[src/rtl/mc_control_fsm_pkg.sv]
// Shared encodings for the multi-cycle RV32I control unit: opcodes, ALU codes,
// mux selects, FSM states and the per-state Moore control word.
package mc_control_fsm_pkg;

    localparam logic [6:0] OP_LOAD   = 7'b0000011;
    localparam logic [6:0] OP_STORE  = 7'b0100011;
    localparam logic [6:0] OP_RTYPE  = 7'b0110011;
    localparam logic [6:0] OP_ITYPE  = 7'b0010011;
    localparam logic [6:0] OP_BRANCH = 7'b1100011;
    localparam logic [6:0] OP_JAL    = 7'b1101111;

    localparam logic [2:0] ALUC_ADD = 3'b000;
    localparam logic [2:0] ALUC_SUB = 3'b001;
    localparam logic [2:0] ALUC_AND = 3'b010;
    localparam logic [2:0] ALUC_OR  = 3'b011;
    localparam logic [2:0] ALUC_XOR = 3'b100;
    localparam logic [2:0] ALUC_SLT = 3'b101;

    localparam logic [1:0] ALUOP_ADD   = 2'b00;
    localparam logic [1:0] ALUOP_SUB   = 2'b01;
    localparam logic [1:0] ALUOP_FUNCT = 2'b10;

    localparam logic [1:0] IMM_I = 2'b00;
    localparam logic [1:0] IMM_S = 2'b01;
    localparam logic [1:0] IMM_B = 2'b10;

    localparam logic [1:0] RES_ALUOUT    = 2'b00;
    localparam logic [1:0] RES_DATA      = 2'b01;
    localparam logic [1:0] RES_ALURESULT = 2'b10;

    localparam logic [1:0] SRCA_PC    = 2'b00;
    localparam logic [1:0] SRCA_OLDPC = 2'b01;
    localparam logic [1:0] SRCA_RDA   = 2'b10;

    localparam logic [1:0] SRCB_RDB  = 2'b00;
    localparam logic [1:0] SRCB_IMM  = 2'b01;
    localparam logic [1:0] SRCB_FOUR = 2'b10;

    typedef enum logic [3:0] {
        S_RESET,
        S_FETCH,
        S_DECODE,
        S_MEMADR,
        S_MEMRD,
        S_MEMWB,
        S_MEMWR,
        S_EXECR,
        S_EXECI,
        S_ALUWB,
        S_BRANCH,
        S_JAL,
        S_TRAP
    } state_t;

    typedef struct packed {
        logic       adr_src;
        logic       mem_write;
        logic       reg_write;
        logic [1:0] result_src;
        logic [1:0] alu_src_a;
        logic [1:0] alu_src_b;
        logic [1:0] imm_src;
        logic [1:0] alu_op;
    } ctrl_t;

    // Moore control word for a state; anything not listed stays at zero,
    // which also makes S_RESET and S_TRAP assert no enables at all.
    function automatic ctrl_t state_ctrl(input state_t s, input logic is_store);
        ctrl_t c;
        c = '0;
        case (s)
            S_FETCH: begin
                c.alu_src_a  = SRCA_PC;
                c.alu_src_b  = SRCB_FOUR;
                c.alu_op     = ALUOP_ADD;
                c.result_src = RES_ALURESULT;
            end
            S_DECODE: begin
                c.alu_src_a = SRCA_OLDPC;
                c.alu_src_b = SRCB_IMM;
                c.imm_src   = IMM_B;
                c.alu_op    = ALUOP_ADD;
            end
            S_MEMADR: begin
                c.alu_src_a = SRCA_RDA;
                c.alu_src_b = SRCB_IMM;
                c.imm_src   = is_store ? IMM_S : IMM_I;
                c.alu_op    = ALUOP_ADD;
            end
            S_MEMRD: c.adr_src = 1'b1;
            S_MEMWB: begin
                c.result_src = RES_DATA;
                c.reg_write  = 1'b1;
            end
            S_MEMWR: begin
                c.adr_src   = 1'b1;
                c.mem_write = 1'b1;
            end
            S_EXECR: begin
                c.alu_src_a = SRCA_RDA;
                c.alu_src_b = SRCB_RDB;
                c.alu_op    = ALUOP_FUNCT;
            end
            S_EXECI: begin
                c.alu_src_a = SRCA_RDA;
                c.alu_src_b = SRCB_IMM;
                c.imm_src   = IMM_I;
                c.alu_op    = ALUOP_FUNCT;
            end
            S_ALUWB: begin
                c.result_src = RES_ALUOUT;
                c.reg_write  = 1'b1;
            end
            S_BRANCH: begin
                c.alu_src_a  = SRCA_RDA;
                c.alu_src_b  = SRCB_RDB;
                c.alu_op     = ALUOP_SUB;
                c.result_src = RES_ALUOUT;
            end
            S_JAL: begin
                c.alu_src_a  = SRCA_OLDPC;
                c.alu_src_b  = SRCB_FOUR;
                c.alu_op     = ALUOP_ADD;
                c.result_src = RES_ALUOUT;
            end
            default: c = '0;
        endcase
        return c;
    endfunction

endpackage

[src/rtl/mc_control_fsm_alu_decoder.sv]
// Combinational ALU decoder: turns ALUOp plus instruction fields into the
// 3-bit ALUControl code the ALU consumes.
module mc_control_fsm_alu_decoder
    import mc_control_fsm_pkg::*;
(
    input  logic [1:0] alu_op,
    input  logic [2:0] funct3,
    input  logic       funct7b5,
    input  logic       op5,
    output logic [2:0] alu_control
);

    always_comb begin
        alu_control = ALUC_ADD;
        case (alu_op)
            ALUOP_ADD: alu_control = ALUC_ADD;
            ALUOP_SUB: alu_control = ALUC_SUB;
            ALUOP_FUNCT: begin
                // funct7b5 only means SUB for register-register ops; addi ignores it
                case (funct3)
                    3'b000:  alu_control = (op5 && funct7b5) ? ALUC_SUB : ALUC_ADD;
                    3'b010:  alu_control = ALUC_SLT;
                    3'b100:  alu_control = ALUC_XOR;
                    3'b110:  alu_control = ALUC_OR;
                    3'b111:  alu_control = ALUC_AND;
                    default: alu_control = ALUC_ADD;
                endcase
            end
            default: alu_control = ALUC_ADD;
        endcase
    end

endmodule

[src/rtl/mc_control_fsm.sv]
// Main control FSM of the multi-cycle RV32I core: sequences fetch/decode/execute/
// memory/writeback and drives datapath enables and mux selects.
module mc_control_fsm
    import mc_control_fsm_pkg::*;
#(
    parameter bit RESET_TO_FETCH = 1'b1
) (
    input  logic       clk,
    input  logic       rst_n,
    input  logic       start,
    input  logic [6:0] op,
    input  logic [2:0] funct3,
    input  logic       funct7b5,
    input  logic       zero,
    input  logic       mem_ready,
    output logic       PCWrite,
    output logic       AdrSrc,
    output logic       MemWrite,
    output logic       IRWrite,
    output logic       RegWrite,
    output logic [1:0] ResultSrc,
    output logic [1:0] ALUSrcA,
    output logic [1:0] ALUSrcB,
    output logic [1:0] ImmSrc,
    output logic [2:0] ALUControl,
    output logic       illegal_instr
);

    state_t state;
    state_t state_nxt;
    ctrl_t  ctrl;
    logic   branch_taken;

    always_comb begin
        state_nxt = state;
        case (state)
            S_RESET:  if (RESET_TO_FETCH || start) state_nxt = S_FETCH;
            S_FETCH:  if (mem_ready) state_nxt = S_DECODE;
            S_DECODE: begin
                case (op)
                    OP_LOAD, OP_STORE: state_nxt = S_MEMADR;
                    OP_RTYPE:          state_nxt = S_EXECR;
                    OP_ITYPE:          state_nxt = S_EXECI;
                    OP_BRANCH:         state_nxt = S_BRANCH;
                    OP_JAL:            state_nxt = S_JAL;
                    default:           state_nxt = S_TRAP;
                endcase
            end
            S_MEMADR: state_nxt = (op == OP_STORE) ? S_MEMWR : S_MEMRD;
            S_MEMRD:  if (mem_ready) state_nxt = S_MEMWB;
            S_MEMWB:  state_nxt = S_FETCH;
            S_MEMWR:  if (mem_ready) state_nxt = S_FETCH;
            S_EXECR:  state_nxt = S_ALUWB;
            S_EXECI:  state_nxt = S_ALUWB;
            S_ALUWB:  state_nxt = S_FETCH;
            S_BRANCH: state_nxt = S_FETCH;
            S_JAL:    state_nxt = S_ALUWB;
            S_TRAP:   state_nxt = S_TRAP;
            default:  state_nxt = S_RESET;
        endcase
    end

    // The control word is registered for the state being entered, so it lines up
    // with that state and an async reset clears every enable immediately.
    always_ff @(posedge clk or negedge rst_n) begin
        if (!rst_n) begin
            state         <= S_RESET;
            ctrl          <= '0;
            illegal_instr <= 1'b0;
        end else begin
            state <= state_nxt;
            ctrl  <= state_ctrl(state_nxt, op == OP_STORE);
            if (state_nxt == S_TRAP) begin
                illegal_instr <= 1'b1;
            end
        end
    end

    // Fetch and branch enables depend on same-cycle memory/ALU feedback.
    assign branch_taken = ((funct3 == 3'b000) && zero) || ((funct3 == 3'b001) && !zero);
    assign IRWrite      = (state == S_FETCH) && mem_ready;
    assign PCWrite      = IRWrite || (state == S_JAL) || ((state == S_BRANCH) && branch_taken);

    assign AdrSrc    = ctrl.adr_src;
    assign MemWrite  = ctrl.mem_write;
    assign RegWrite  = ctrl.reg_write;
    assign ResultSrc = ctrl.result_src;
    assign ALUSrcA   = ctrl.alu_src_a;
    assign ALUSrcB   = ctrl.alu_src_b;
    assign ImmSrc    = ctrl.imm_src;

    mc_control_fsm_alu_decoder u_alu_decoder (
        .alu_op      (ctrl.alu_op),
        .funct3      (funct3),
        .funct7b5    (funct7b5),
        .op5         (op[5]),
        .alu_control (ALUControl)
    );

endmodule

[config.mk]
export PLATFORM = ihp-sg13g2
export DESIGN_NAME = mc_control_fsm
export DESIGN_NICKNAME = d
export VERILOG_FILES = /design/src/rtl/mc_control_fsm_pkg.sv /design/src/rtl/mc_control_fsm_alu_decoder.sv /design/src/rtl/mc_control_fsm.sv
export SDC_FILE = /design/constraint.sdc
export NUM_CORES = 1
export LEC_CHECK = 0
export CAP_MARGIN = 40
export CORE_AREA = 20 20 83 86
export DETAILED_ROUTE_END_ITERATION = 10
export DIE_AREA = 0 0 103 106
export DONT_BUFFER_PORTS = 1
export SLEW_MARGIN = 20
export SYNTH_ARGS = -nofsm -noshare
export SYNTH_HDL_FRONTEND = slang
export SYNTH_SLANG_ARGS = --single-unit
[constraint.sdc]
create_clock -name clk -period 2.4 [get_ports clk]
set_input_delay 0 -clock clk [delete_from_list [all_inputs] [get_ports clk]]
set_output_delay 0 -clock clk [all_outputs]
set_load 0.05 [all_outputs]
==> results.rst, run 1 <==
.. list-table::
   :header-rows: 1

   * - Metric
     - Value
   * - Total clock sinks
     - 18
   * - Synthesized-area fraction occupied by and/or/nand/nor cells
     - 28.9%
   * - Number of logic stages on the critical path including buffering
     - 6
   * - Total wire length after detailed routing
     - 3.34 mm
   * - Endpoint required time on the critical path
     - between 2 and 2.5 ns
   * - Count of pins over their slew limit
     - 0
   * - Setup TNS
     - 0 ns
   * - Clk Latency, worst-skew pair
     - 0.19 ns
   * - Vias post-DR
     - 783
   * - Core footprint
     - around 3800 sq um
   * - Count of endpoints failing setup in the final report
     - 0
   * - Maximum VDD drop
     - 2.21 mV
   * - Share of total power in sequential cells
     - 64.4%
   * - Setup WS pre-CTS
     - 1.06 ns
   * - CTS tree
     - done
   * - Worst reg2reg setup slack
     - 1.01 ns
   * - Sequential cell area
     - about 880 sq um
   * - Final Hold Fails
     - 0
   * - Number of fill cells in the layout
     - between 200 and 250
   * - Number of remaining DRC errors
     - 0
   * - CTS Root Buffer Type
     - buf_2
   * - Element type at the critical path end
     - flip-flop
   * - Dominant combinational cell family by area after synthesis
     - simple AND/OR/NAND/NOR gates
   * - Antenna diodes
     - 0
   * - Worst R2R Path Depth
     - 6
   * - Number of buffer cells added on primary ports
     - 0
   * - Routed via count divided by cell count
     - 6.42
   * - Worst-margin pin slew
     - 0.908 ns
   * - Number of max-fanout violations in the final report
     - 0
   * - Final core utilization
     - between 50 and 60%
   * - Well-tap cell count
     - 0
   * - I/O pin cnt
     - 33
   * - Most common cell after layout, fill and taps aside
     - dfrbpq_1
   * - Synth top area cells
     - dfrbpq_1 (49%), o21ai_1 (4.5%), nor2b_1 (4.0%)
   * - Average cell area after synthesis
     - 15.7 sq um
   * - Row count
     - 16
   * - Largest fanout on the critical path
     - 8
   * - Initial cell density of the core
     - roughly 48%
   * - Slowest-stage cell, CP
     - a221oi_1
   * - Final clock period utilization by the worst path
     - 57.8%
   * - Gate count after technology mapping
     - 116
   * - Maximum number of buffers from clock root to sink
     - 2
   * - Share of cells above drive strength 1
     - approximately 7.4%
   * - Net Sw Frac
     - 35.5%
   * - Status
     - finished clean
   * - Number of global-route vias before repair
     - 810
   * - Chip Height
     - 106 microns
   * - Half-perimeter wire length after placement
     - 2.49 mm
   * - Maximum number of pins on one net before global-route repair
     - 19
   * - Final worst clock skew
     - 0.00521 ns
   * - Metal4 layer wire length in the routed design
     - 26 microns
   * - Number of optimization iterations in the first detailed-route pass
     - 4
   * - Distinct cell type count after synthesis
     - 27
   * - Kind of cell with the highest combined delay on the critical path
     - compound AO/OA/AOI/OAI gates
   * - Longest individual stage delay on the worst path
     - 0.41 ns
   * - Data arrival at the endpoint of the critical path
     - 1.44 ns
   * - Maximum achievable frequency
     - 721 MHz
   * - Area fraction in compound gates after synthesis
     - 12.2%
   * - Reg clk slew, reported paths
     - approximately 0.060 ns
   * - Gp weighted congestion
     - 0.511
   * - Wire length of the first global-routing pass
     - just over 5 mm
   * - Final worst slack
     - 1.01 ns
   * - Uppermost layer routed
     - Metal4
   * - Metal2 wire length
     - about 1.9 mm
   * - Reg2Reg Capture Point
     - ALUSrcA[0]$_DFF_PN0_
   * - Detail Route Antenna Nets
     - 0
   * - First-iteration detailed-routing DRC count
     - 37
   * - Net Sw Power
     - 0.377 mW
   * - Cell-by-cell listing of the critical path
     - buf_1 > or2_1 > nor2_1 > a221oi_1 > nand2_1 > o21ai_1
   * - WL Metal3
     - around 1.5 mm
   * - RSZ-0062 raised after global routing
     - no
   * - Number of setup buffers added after CTS
     - 0
   * - Power share of the clock group
     - 10.3%
   * - Worst min path class
     - primary input to flip-flop
   * - Total area of multi-input combinational cells
     - 789 sq um
   * - Global Route Usage Sum
     - under 10%
   * - Pwr Density
     - ~560 nW/um^2
   * - End point of the critical path
     - ALUSrcA[0]$_DFF_PN0_
   * - Seq/Total Area, Yosys
     - 48.6%
   * - Mean routed wirelength per cell
     - about 27 microns
   * - Leakage power
     - 123 nW
   * - Nets in the synthesized netlist
     - ~130
   * - Initial antenna violation count
     - 0
   * - Warnings from Yosys
     - 1
   * - Fraction of synthesized cell area taken by the top area cell type
     - 48.6%
   * - Number of register bits inferred by synthesis
     - 18
   * - Number of cells on the worst hold path
     - 3
   * - Gr ovfl total
     - 0
   * - Start of the worst register-to-register path
     - state[2]$_DFF_PN0_
   * - Cts bufs inserted
     - 5
   * - Die area
     - 10900 sq um
   * - Commonest non-fill, non-tap cells in the layout
     - dfrbpq_1 (18), inv_1 (10), o21ai_1 (9)
   * - Synthesized cell area
     - 1820 sq um
   * - Width of the die
     - 103 microns
   * - Number of nets in the final layout
     - 138
   * - P&R area growth vs syn
     - 4.00%
   * - Xor and xnor fraction of the mapped netlist area
     - 2.40%
   * - Path type of the worst setup path
     - flip-flop to flip-flop
   * - Combinational Power Share
     - roughly a quarter
   * - Cell type contributing the most total cell area after synthesis
     - dfrbpq_1
   * - H-tree Lvls
     - 2
   * - Launching element of the worst setup path
     - state[2]$_DFF_PN0_
   * - Mux cell area share after synthesis
     - 0%
   * - Design internal power
     - 0.683 mW
   * - Worst setup SP type
     - flip-flop
   * - Max-cap check violation count
     - 0
   * - Slew Limit Headroom
     - 63.8%
   * - Buf+Inv Stages, Crit Path
     - 1
   * - Final critical-path required period
     - ~1.4 ns
==> tightest hold or removal path: stages <==
cell and delay [ns]:
nand2_1 0.05, nor4_1 0.07, and3_1 0.08
==> Yosys cell counts (all sizes together) <==
master,n
a21o,4
a21oi,7
a221oi,1
a22oi,1
and2,1
and3,4
buf,11
dfrbpq,18
inv,8
nand2,6
nand2b,5
nand3,4
nand3b,2
nand4,2
nor2,5
nor2b,8
nor3,4
nor4,6
o21ai,9
or2,6
or3,1
xnor2,2
xor2,1
==> metrics by stage <==
step	hold WS (ns)	power [mW]	instance area (sq um)	instances
2_1_floorplan	0.0970	0.920	1820	116
3_3_place_gp	0.107	0.945	1740	108
3_5_place_dp	0.107	0.948	1740	108
4_1_cts	0.000419	1.07	1860	119
5_1_grt	0.0244	1.12	1890	122
6_report	0.0450	1.06	1890	122
==> layout make-up <==
type / count / share of cell area, %
sequential: 18 / 46.7
timing repair buffer: 10 / 6.24
clock buffer: 5 / 2.40
clock inverter: 2 / 0.576
multi-input combinational: 79 / 41.8
inverter: 8 / 2.31
==> registers in the layout (all words and copies together), names as in the netlist <==
signal and count:
ResultSrc 2, ctrl 2, ALUSrcA 2, ImmSrc 2, AdrSrc 1, illegal_instr 1, state 4, ALUSrcB 2
MemWrite 1, RegWrite 1
==> timing repair <==
item	in CTS	in global routing
endpoints found under the hold margin	21	1
hold buffers	4	1
gates resized for setup	0	0
==> how the worst min path moves through the flow <==
stage | slack, ns | to | start
final | 0.05 | ImmSrc[0]$_DFF_PN0_ | op[1]
after global routing | 0.02 | ImmSrc[0]$_DFF_PN0_ | op[1]
after CTS | 0.0004 | ResultSrc[0]$_DFF_PN0_ | mem_ready
after detailed placement | 0.11 | state[3]$_DFF_PN0_ | rst_n
after global placement | 0.11 | illegal_instr$_DFFE_PN0P_ | rst_n
after floorplan | 0.1 | ALUSrcA[0]$_DFF_PN0_ | rst_n
==> layer usage <==
layer | global-route usage (%) | vias up
Metal1 | - | 416
Metal2 | 12.2 | 361
Metal3 | 6.65 | 6
Metal4 | 0 | 0
Metal5 | 0 | -
==> power by group through the flow <==
stage	sequential (mW)	combinational, mW	clock (mW)
finish	0.683	0.268	0.109
global placement	0.690	0.255	0
global route	0.692	0.300	0.127
detailed placement	0.691	0.257	0
CTS	0.686	0.267	0.112
floorplan	0.603	0.317	0
==> cell families after synthesis <==
kind of cell    after synthesis
buf+inv                      19
flops                        18
compound gates               22
simple gates                 54
xor+xnor                      3
Power figures use the tool's default switching activity.
==> inputs of run 2 (changes only) <==
--- a/config.mk
+++ b/config.mk
@@ -5,11 +5,13 @@
 export SDC_FILE = /design/constraint.sdc
 export NUM_CORES = 1
 export LEC_CHECK = 0
+export ABC_AREA = 1
 export CAP_MARGIN = 40
 export CORE_AREA = 20 20 83 86
 export DETAILED_ROUTE_END_ITERATION = 10
 export DIE_AREA = 0 0 103 106
 export DONT_BUFFER_PORTS = 1
+export PLACE_DENSITY = 0.68
 export SLEW_MARGIN = 20
 export SYNTH_ARGS = -nofsm -noshare
 export SYNTH_HDL_FRONTEND = slang
==> constraint.sdc (replaced) <==
create_clock -name clk -period 1.2 [get_ports clk]
set_input_delay 0 -clock clk [delete_from_list [all_inputs] [get_ports clk]]
set_output_delay 0 -clock clk [all_outputs]
set_load 0.05 [all_outputs]
==> results.rst, run 2 <==
.. list-table::
   :header-rows: 1

   * - Metric
     - Value
   * - Initial antenna violation count
     - 0 (unchanged)
   * - Cell with the most instances on the worst path
     - nand2_1
   * - Top cells by count, synth
     - nand2_1 (25), dfrbpq_1 (18), inv_1 (17)
   * - Final Hold Fails
     - 0 (unchanged)
   * - Mean routed wirelength per cell
     - 23.1 microns (-15%)
   * - Row count
     - 16 (unchanged)
   * - Synth top area cells
     - dfrbpq_1 (47%), nand2_1 (9.7%), nor3_2 (5.2%)
   * - Gate count after technology mapping
     - 134 (+16%)
   * - Data arrival at the endpoint of the critical path
     - 1.15 ns (-0.29 ns)
   * - Largest reg by FF count
     - state
   * - Distinct cell type count after synthesis
     - 21 (-22%)
   * - Status
     - finished clean
   * - Cell with the most instances after synthesis
     - nand2_1
   * - Net Sw Power
     - 0.780 mW (+110%)
   * - Worst Min Path Start
     - mem_ready
   * - Well-tap cell count
     - 0 (unchanged)
   * - Longest individual stage delay on the worst path
     - 0.24 ns (-0.17 ns)
   * - Antenna diodes
     - 0 (unchanged)
   * - Maximum number of pins on one net before global-route repair
     - 19 (unchanged)
   * - RSZ-0062 raised after global routing
     - no
   * - Metal2 routing resource usage after global routing
     - 13.8% (+1.6 points)
   * - P&R area growth vs syn
     - 10.1%
   * - Worst min path class
     - primary input to flip-flop
   * - Element type at the critical path end
     - flip-flop
   * - Final std cells w/o fill
     - 148 (+21%)
   * - Wire length of the first global-routing pass
     - 5.53 mm (+7.1%)
   * - Metal3 routing resource usage after global routing
     - 6.62% (-0.033 points)
   * - Max-cap check violation count
     - 0 (unchanged)
   * - Metal4 GRT Util
     - 0% (unchanged)
   * - Width of the die
     - 103 microns (unchanged)
   * - Kind of cell with the highest combined delay on the critical path
     - simple AND/OR/NAND/NOR gates
   * - Share of cells above drive strength 1
     - 24.3% (+17 points)
   * - Average cell area after synthesis
     - 14.0 sq um (-10%)
   * - Largest fanout on the critical path
     - 5 (-3)
   * - CTS Root Buffer Type
     - buf_2
   * - Clk Latency, worst-skew pair
     - 0.19 ns (about the same)
   * - Sequential cell area
     - 884 sq um (+0.21%)
   * - Fraction of synthesized cell area taken by the top area cell type
     - 47.0% (-1.6 points)
   * - Layer carrying the most global-route usage
     - Metal2
   * - Number of global-route vias before repair
     - 854 (+5.4%)
   * - Most common cell after layout, fill and taps aside
     - nand2_1
   * - Vias post-DR
     - 843 (+7.7%)
   * - Die area
     - 10900 sq um (unchanged)
   * - Count of endpoints failing setup in the final report
     - 0 (unchanged)
   * - Gr ovfl total
     - 0 (unchanged)
   * - Cts bufs inserted
     - 5 (unchanged)
   * - Maximum VDD drop
     - 5.38 mV (+140%)
   * - Routed via count divided by cell count
     - 5.70 (-11%)
   * - Worst-margin pin slew
     - 0.239 ns (-0.669 ns)
   * - Core footprint
     - 3770 sq um (unchanged)
   * - Maximum achievable frequency
     - 927 MHz (+29%)
   * - Total placed cells including tap cells
     - 132 (+22%)
   * - Final core utilization
     - 54.8% (+4.8 points)
   * - Primary flip-flop cell chosen by synthesis mapping
     - dfrbpq_1
   * - Design internal power
     - 1.38 mW (+100%)
   * - Leakage power
     - 117 nW (-4.7%)
   * - Global Route Usage Sum
     - 4.83% (+0.32 points)
   * - Number of fill cells in the layout
     - 213 (-9.4%)
   * - Number of max-fanout violations in the final report
     - 0 (unchanged)
   * - Number of remaining DRC errors
     - 0 (unchanged)
   * - Chip Height
     - 106 microns (unchanged)
   * - Commonest non-fill, non-tap cells in the layout
     - nand2_1 (25), inv_1 (19), dfrbpq_1 (17)
   * - Worst Hold Endpoint
     - ResultSrc[1]$_DFF_PN0_
   * - Detail Route Antenna Nets
     - 0 (unchanged)
   * - Seq/Total Area, Yosys
     - 47.0% (-1.6 points)
   * - H-tree Lvls
     - 2 (unchanged)
   * - Final worst clock skew
     - 0.00864 ns (+0.00343 ns)
   * - Cell type contributing the most total cell area after synthesis
     - dfrbpq_1
   * - Total area of multi-input combinational cells
     - 795 sq um (+0.69%)
   * - Reg clk slew, reported paths
     - 0.06 ns (about the same)
   * - Combinational Power Share
     - 25.9% (+0.6 points)
   * - Slew Limit Headroom
     - 90.5% (+27 points)
   * - First-iteration detailed-routing DRC count
     - 51 (+38%)
   * - Half-perimeter wire length after placement
     - 2.66 mm (+6.8%)
   * - Slowest-stage cell, CP
     - dfrbpq_1
   * - Buf+Inv Stages, Crit Path
     - 2 (+1)
   * - CTS tree
     - done
   * - Max FFs per register
     - 4 (unchanged)
   * - Start of the worst register-to-register path
     - state[3]$_DFF_PN0_
   * - Worst R2R Path Depth
     - 10 (+4)
   * - Count of pins over their slew limit
     - 0 (unchanged)
   * - Power share of the clock group
     - 10.2% (about the same)
   * - Final critical-path required period
     - 1.08 ns (-0.308 ns)
   * - Pwr Density
     - 1040 nW/um^2 (+86%)
   * - Worst reg2reg setup slack
     - 0.12 ns (-0.89 ns)
   * - Endpoint required time on the critical path
     - 1.27 ns (-1.18 ns)
   * - Path type of the worst setup path
     - flip-flop to flip-flop
   * - Synthesized cell area
     - 1880 sq um (+3.4%)
   * - Worst setup SP type
     - flip-flop
   * - Gp weighted congestion
     - 0.482 (-5.7%)
   * - Number of buffer cells added on primary ports
     - 0 (unchanged)
   * - Share of total power in sequential cells
     - 63.9% (-0.5 points)
   * - Reg2Reg Capture Point
     - ctrl[1]$_DFF_PN0_
   * - Net Sw Frac
     - 36.2% (+0.67 points)
   * - Number of nets in the final layout
     - 164 (+19%)
   * - Number of cells on the worst hold path
     - 3 (unchanged)
   * - Initial cell density of the core
     - 49.8% (+1.6 points)
   * - Setup TNS
     - 0 ns (unchanged)
   * - Number of optimization iterations in the first detailed-route pass
     - 4 (unchanged)
   * - Number of register bits inferred by synthesis
     - 18 (unchanged)
   * - Nets in the synthesized netlist
     - 150 (+14%)
   * - I/O pin cnt
     - 33 (unchanged)
   * - Number of setup buffers added after CTS
     - 0 (unchanged)
   * - Total wire length after detailed routing
     - 3.43 mm (+2.7%)
   * - Cell-by-cell listing of the critical path
     - inv_2 > nor2_2 > nand2b_1 > nand2_1 > nand2_1 > a21oi_2 > inv_2 > nor2b_2 > nand3_1 > nand2_1
   * - Warnings from Yosys
     - 1 (unchanged)
   * - Maximum number of buffers from clock root to sink
     - 2 (unchanged)
   * - Final clock period utilization by the worst path
     - 89.9% (+32 points)
   * - Total clock sinks
     - 18 (unchanged)
[run 2: changes by cell type after synthesis, moves of 5 or more]
cell,before,now
nand2_1,6,25
inv_1,8,17
inv_2,0,7
nand2_2,0,7
nor2b_1,8,1
nor4_1,6,0
nor2_2,1,6
nor3_2,1,6
[run 2: worst reg2reg max path, stage by stage, from the launching register on]
cell      delay, ns
dfrbpq_1       0.24
inv_2          0.06
nor2_2         0.07
nand2b_1       0.08
nand2_1        0.06
nand2_1        0.06
a21oi_2        0.04
inv_2          0.06
nor2b_2        0.13
nand3_1        0.11
nand2_1        0.06
[run 2: metal layers]
| metal | routed length [microns] | share of wire [%] |
|---|---|---|
| Metal2 | 1950 | 57 |
| Metal4 | 76 | 2.2 |
| Metal5 | 0 | 0 |
| Metal3 | 1400 | 41 |
[run 2: power groups by stage]
stage / combinational [mW] / clock (mW) / sequential, mW
3_5_place_dp: 0.537 / 0 / 1.40
4_1_cts: 0.557 / 0.225 / 1.38
5_1_grt: 0.626 / 0.253 / 1.39
3_3_place_gp: 0.527 / 0 / 1.40
6_report: 0.558 / 0.219 / 1.38
2_1_floorplan: 0.593 / 0 / 1.22
[run 2: how the worst max path moves through the flow]
stage	startpoint	endpoint	slack (ns)	cells past startpoint
2_1_floorplan	state[2]$_DFF_PN0_	ALUSrcB[0]$_DFF_PN0_	0.07	8
3_3_place_gp	state[2]$_DFF_PN0_	ctrl[1]$_DFF_PN0_	0.12	8
3_5_place_dp	state[2]$_DFF_PN0_	ctrl[1]$_DFF_PN0_	0.11	8
4_1_cts	state[2]$_DFF_PN0_	PCWrite	0.06	7
5_1_grt	state[3]$_DFF_PN0_	ALUSrcB[0]$_DFF_PN0_	0.02	10
6_report	state[3]$_DFF_PN0_	ctrl[1]$_DFF_PN0_	0.12	10
[run 2: layout make-up]
class | instances | area share [%]
timing repair buffer | 15 | 9.21
clock inverter | 2 | 0.526
sequential | 18 | 42.7
clock buffer | 5 | 2.19
multi-input combinational | 84 | 38.4
inverter | 24 | 6.93
[run 2: kinds of logic after synthesis]
logic type      count (synthesis)  synth area share [%]
flops                          18                  47.0
compound gates                 12                  6.57
simple gates                   71                  35.0
xor+xnor                        1                 0.773
buf+inv                        32                  10.7
[run 2: repair_timing]
action	CTS	global route
hold buffers	6	1
resized for setup	0	2
endpoints found under the hold margin	22	1
setup endpoints to repair	0	5
[run 2: per-stage QoR]
step,hold slack [ns],cell area [sq um],worst slack (ns),total power [mW]
after CTS,0.00752,2030,0.0583,2.17
after global placement,0.104,1880,0.122,1.92
after global routing,0.00692,2070,0.0184,2.27
after floorplan,0.0970,1880,0.0741,1.82
final,0.0229,2070,0.121,2.16
after detailed placement,0.107,1880,0.110,1.93
==> inputs of run 3 (changes only) <==
--- a/config.mk
+++ b/config.mk
@@ -11,7 +11,7 @@
 export DETAILED_ROUTE_END_ITERATION = 10
 export DIE_AREA = 0 0 103 106
 export DONT_BUFFER_PORTS = 1
-export PLACE_DENSITY = 0.68
+export PLACE_DENSITY = 0.65
 export SLEW_MARGIN = 20
 export SYNTH_ARGS = -nofsm -noshare
 export SYNTH_HDL_FRONTEND = slang
==> constraint.sdc (replaced) <==
create_clock -name clk -period 1.35 [get_ports clk]
set_input_delay 0 -clock clk [delete_from_list [all_inputs] [get_ports clk]]
set_output_delay 0 -clock clk [all_outputs]
set_load 0.05 [all_outputs]
==> results.rst, run 3 (same netlist as run 2, synthesis figures left out) <==
.. list-table::
   :header-rows: 1

   * - Metric
     - Value
   * - Status
     - finished clean
   * - Half-perimeter wire length after placement
     - 2.53 mm (-4.9%)
   * - Worst setup SP type
     - primary input
   * - Core footprint
     - 3770 sq um (unchanged)
   * - Maximum number of pins on one net before global-route repair
     - 19 (unchanged)
   * - Leakage power
     - 115 nW (-1.7%)
   * - Number of global-route vias before repair
     - 806 (-5.6%)
   * - Setup TNS
     - 0 ns (unchanged)
   * - Start of the worst register-to-register path
     - state[2]$_DFF_PN0_
   * - Maximum achievable frequency
     - approximately 760 MHz
   * - First-iteration detailed-routing DRC count
     - 44 (-14%)
   * - Global Route Usage Sum
     - 4.65% (-0.17 points)
   * - Number of nets in the final layout
     - 165 (+0.61%)
   * - Count of pins over their slew limit
     - 0 (unchanged)
   * - Worst R2R Path Depth
     - 8 (-2)
   * - CTS tree
     - done
   * - Share of cells above drive strength 1
     - 25.5% (+1.2 points)
   * - Worst Min Path Start
     - mem_ready
   * - Net Sw Frac
     - 36.7% (+0.45 points)
   * - Final critical-path required period
     - 1.31 ns
   * - Reg2Reg Capture Point
     - ctrl[1]$_DFF_PN0_
   * - Routed via count divided by cell count
     - 5.72 (+0.51%)
   * - RSZ-0062 raised after global routing
     - no
   * - Final worst clock skew
     - 0.00346 ns (-0.00518 ns)
   * - Net Sw Power
     - 0.699 mW (-10%)
   * - Total wire length after detailed routing
     - 3.47 mm (+1.4%)
   * - Final Hold Fails
     - 0 (unchanged)
   * - Cts bufs inserted
     - 5 (unchanged)
   * - Share of total power in sequential cells
     - 64.1% (+0.2 points)
   * - Width of the die
     - 103 microns (unchanged)
   * - Initial antenna violation count
     - 0 (unchanged)
   * - Number of fill cells in the layout
     - 213 (unchanged)
   * - Well-tap cell count
     - 0 (unchanged)
   * - Maximum VDD drop
     - 11.9 mV (+120%)
   * - Power share of the clock group
     - 10.2% (about the same)
   * - Wire length of the first global-routing pass
     - 5.31 mm (-3.9%)
   * - Max FFs per register
     - 4 (unchanged)
   * - Gp weighted congestion
     - 0.481 (-0.31%)
   * - Total clock sinks
     - 18 (unchanged)
   * - Number of remaining DRC errors
     - 0 (unchanged)
   * - Vias post-DR
     - 853 (+1.2%)
   * - Largest fanout on the critical path
     - 3 (-2)
   * - Mean routed wirelength per cell
     - 23.3 microns (+0.69%)
   * - Row count
     - 16 (unchanged)
   * - Slew Limit Headroom
     - 78.6% (-12 points)
   * - Number of max-fanout violations in the final report
     - 0 (unchanged)
   * - Chip Height
     - 106 microns (unchanged)
   * - Final clock period utilization by the worst path
     - 97.0%
   * - Combinational Power Share
     - 25.8% (about the same)
   * - Largest reg by FF count
     - state
   * - Clk Latency, worst-skew pair
     - 0.19 ns (about the same)
   * - Metal2 wire length
     - 2.01 mm (+3.2%)
   * - Data arrival at the endpoint of the critical path
     - 1.38 ns (+0.23 ns)
   * - CTS Root Buffer Type
     - buf_2
   * - Initial cell density of the core
     - 49.8% (unchanged)
   * - I/O pin cnt
     - 33 (unchanged)
   * - Commonest non-fill, non-tap cells in the layout
     - nand2_1 (24), inv_1 (19), dfrbpq_1 (18)
   * - Endpoint required time on the critical path
     - 1.42 ns (+0.15 ns)
   * - Power Total
     - 1.91 mW (-11%)
   * - Final core utilization
     - 55.5% (+0.67 points)
   * - Element type at the critical path end
     - flip-flop
   * - Max-cap check violation count
     - 0 (unchanged)
   * - Count of endpoints failing setup in the final report
     - 0 (unchanged)
   * - Antenna diodes
     - 0 (unchanged)
   * - Metal4 layer wire length in the routed design
     - 133 microns (+75%)
   * - Number of optimization iterations in the first detailed-route pass
     - 4 (unchanged)
   * - End point of the critical path
     - ctrl[1]$_DFF_PN0_
   * - Maximum number of buffers from clock root to sink
     - 2 (unchanged)
   * - Worst min path class
     - primary input to flip-flop
   * - Worst-margin pin slew
     - 0.537 ns (+0.298 ns)
   * - Launching element of the worst setup path
     - op[5]
   * - Most common cell after layout, fill and taps aside
     - nand2_1
   * - Design internal power
     - 1.21 mW (-12%)
   * - Reg clk slew, reported paths
     - 0.06 ns (about the same)
   * - Path type of the worst setup path
     - primary input to flip-flop
   * - Die area
     - 10900 sq um (unchanged)
   * - WL Metal3
     - 1.33 mm (-5.2%)
   * - Detail Route Antenna Nets
     - 0 (unchanged)
   * - Number of buffer cells added on primary ports
     - 0 (unchanged)
   * - Gr ovfl total
     - 0 (unchanged)
   * - Pwr Density
     - 911 nW/um^2 (-13%)
   * - Worst reg2reg setup slack
     - 0.21 ns (+0.09 ns)
   * - H-tree Lvls
     - 2 (unchanged)
   * - P&R area growth vs syn
     - 11.5%
run 3: changes by cell type in the layout (fill, tap and decap cells not counted), sizes merged:
cell and change:
buf -1, dlygate4sd3 +2
run 3: through the flow:
stage / worst slack, ns / cells / hold WS (ns) / cell area (sq um)
2_1_floorplan: 0.224 / 134 / 0.0970 / 1880
3_3_place_gp: 0.273 / 129 / 0.104 / 1840
3_5_place_dp: 0.237 / 129 / 0.106 / 1840
4_1_cts: 0.0388 / 145 / 0.00301 / 2050
5_1_grt: 0.00187 / 149 / 0.0204 / 2090
6_report: 0.0407 / 149 / 0.0232 / 2090
run 3: power by group through the flow:
| stage | logic (mW) | registers (mW) | clock network, mW |
|---|---|---|---|
| 3_5_place_dp | 0.454 | 1.24 | 0 |
| 3_3_place_gp | 0.445 | 1.24 | 0 |
| 6_report | 0.492 | 1.22 | 0.194 |
| 2_1_floorplan | 0.527 | 1.09 | 0 |
| 4_1_cts | 0.477 | 1.23 | 0.203 |
| 5_1_grt | 0.542 | 1.24 | 0.223 |
run 3: worst min path at each step:
stage	end	slack, ns	cells past startpoint
3_5_place_dp	AdrSrc$_DFF_PN0_	0.11	0
2_1_floorplan	ALUSrcA[0]$_DFF_PN0_	0.1	0
4_1_cts	MemWrite$_DFF_PN0_	0.003	3
3_3_place_gp	AdrSrc$_DFF_PN0_	0.10	0
6_report	ResultSrc[1]$_DFF_PN0_	0.02	3
5_1_grt	ResultSrc[1]$_DFF_PN0_	0.02	3
run 3: repair_timing:
action                                  CTS  global route
endpoints found under the hold margin    23             0
hold buffers                              9             0
endpoints found under the setup margin    0             2
resized for setup                         0             4
setup buffers                             0             1
run 3: layout make-up:
class / instances / area, sq um / share of cell area (%)
Sequential cell: 18 / 882 / 42.1
Multi-Input combinational cell: 84 / 813 / 38.8
Timing Repair Buffer: 16 / 200 / 9.53
Inverter: 24 / 143 / 6.85
Clock buffer: 5 / 45.4 / 2.17
Clock inverter: 2 / 10.9 / 0.520
run 3: worst max-delay path, stage by stage:
cell and delay (ns):
dlygate4sd3_1 0.40, inv_2 0.07, nor3_2 0.05, dlygate4sd3_1 0.38, nand2_1 0.05, nor2_2 0.04
nor3_2 0.08, nand2_2 0.08, nor2_2 0.06, nand3_1 0.10, nand2_1 0.07
run 3: routing by layer:
layer   share of wire (%)  vias up  GRT usage, %
Metal5                  0        -             0
Metal1                  -      455             -
Metal2                 58      373          13.5
Metal3                 38       25          6.25
Metal4                3.8        0             0
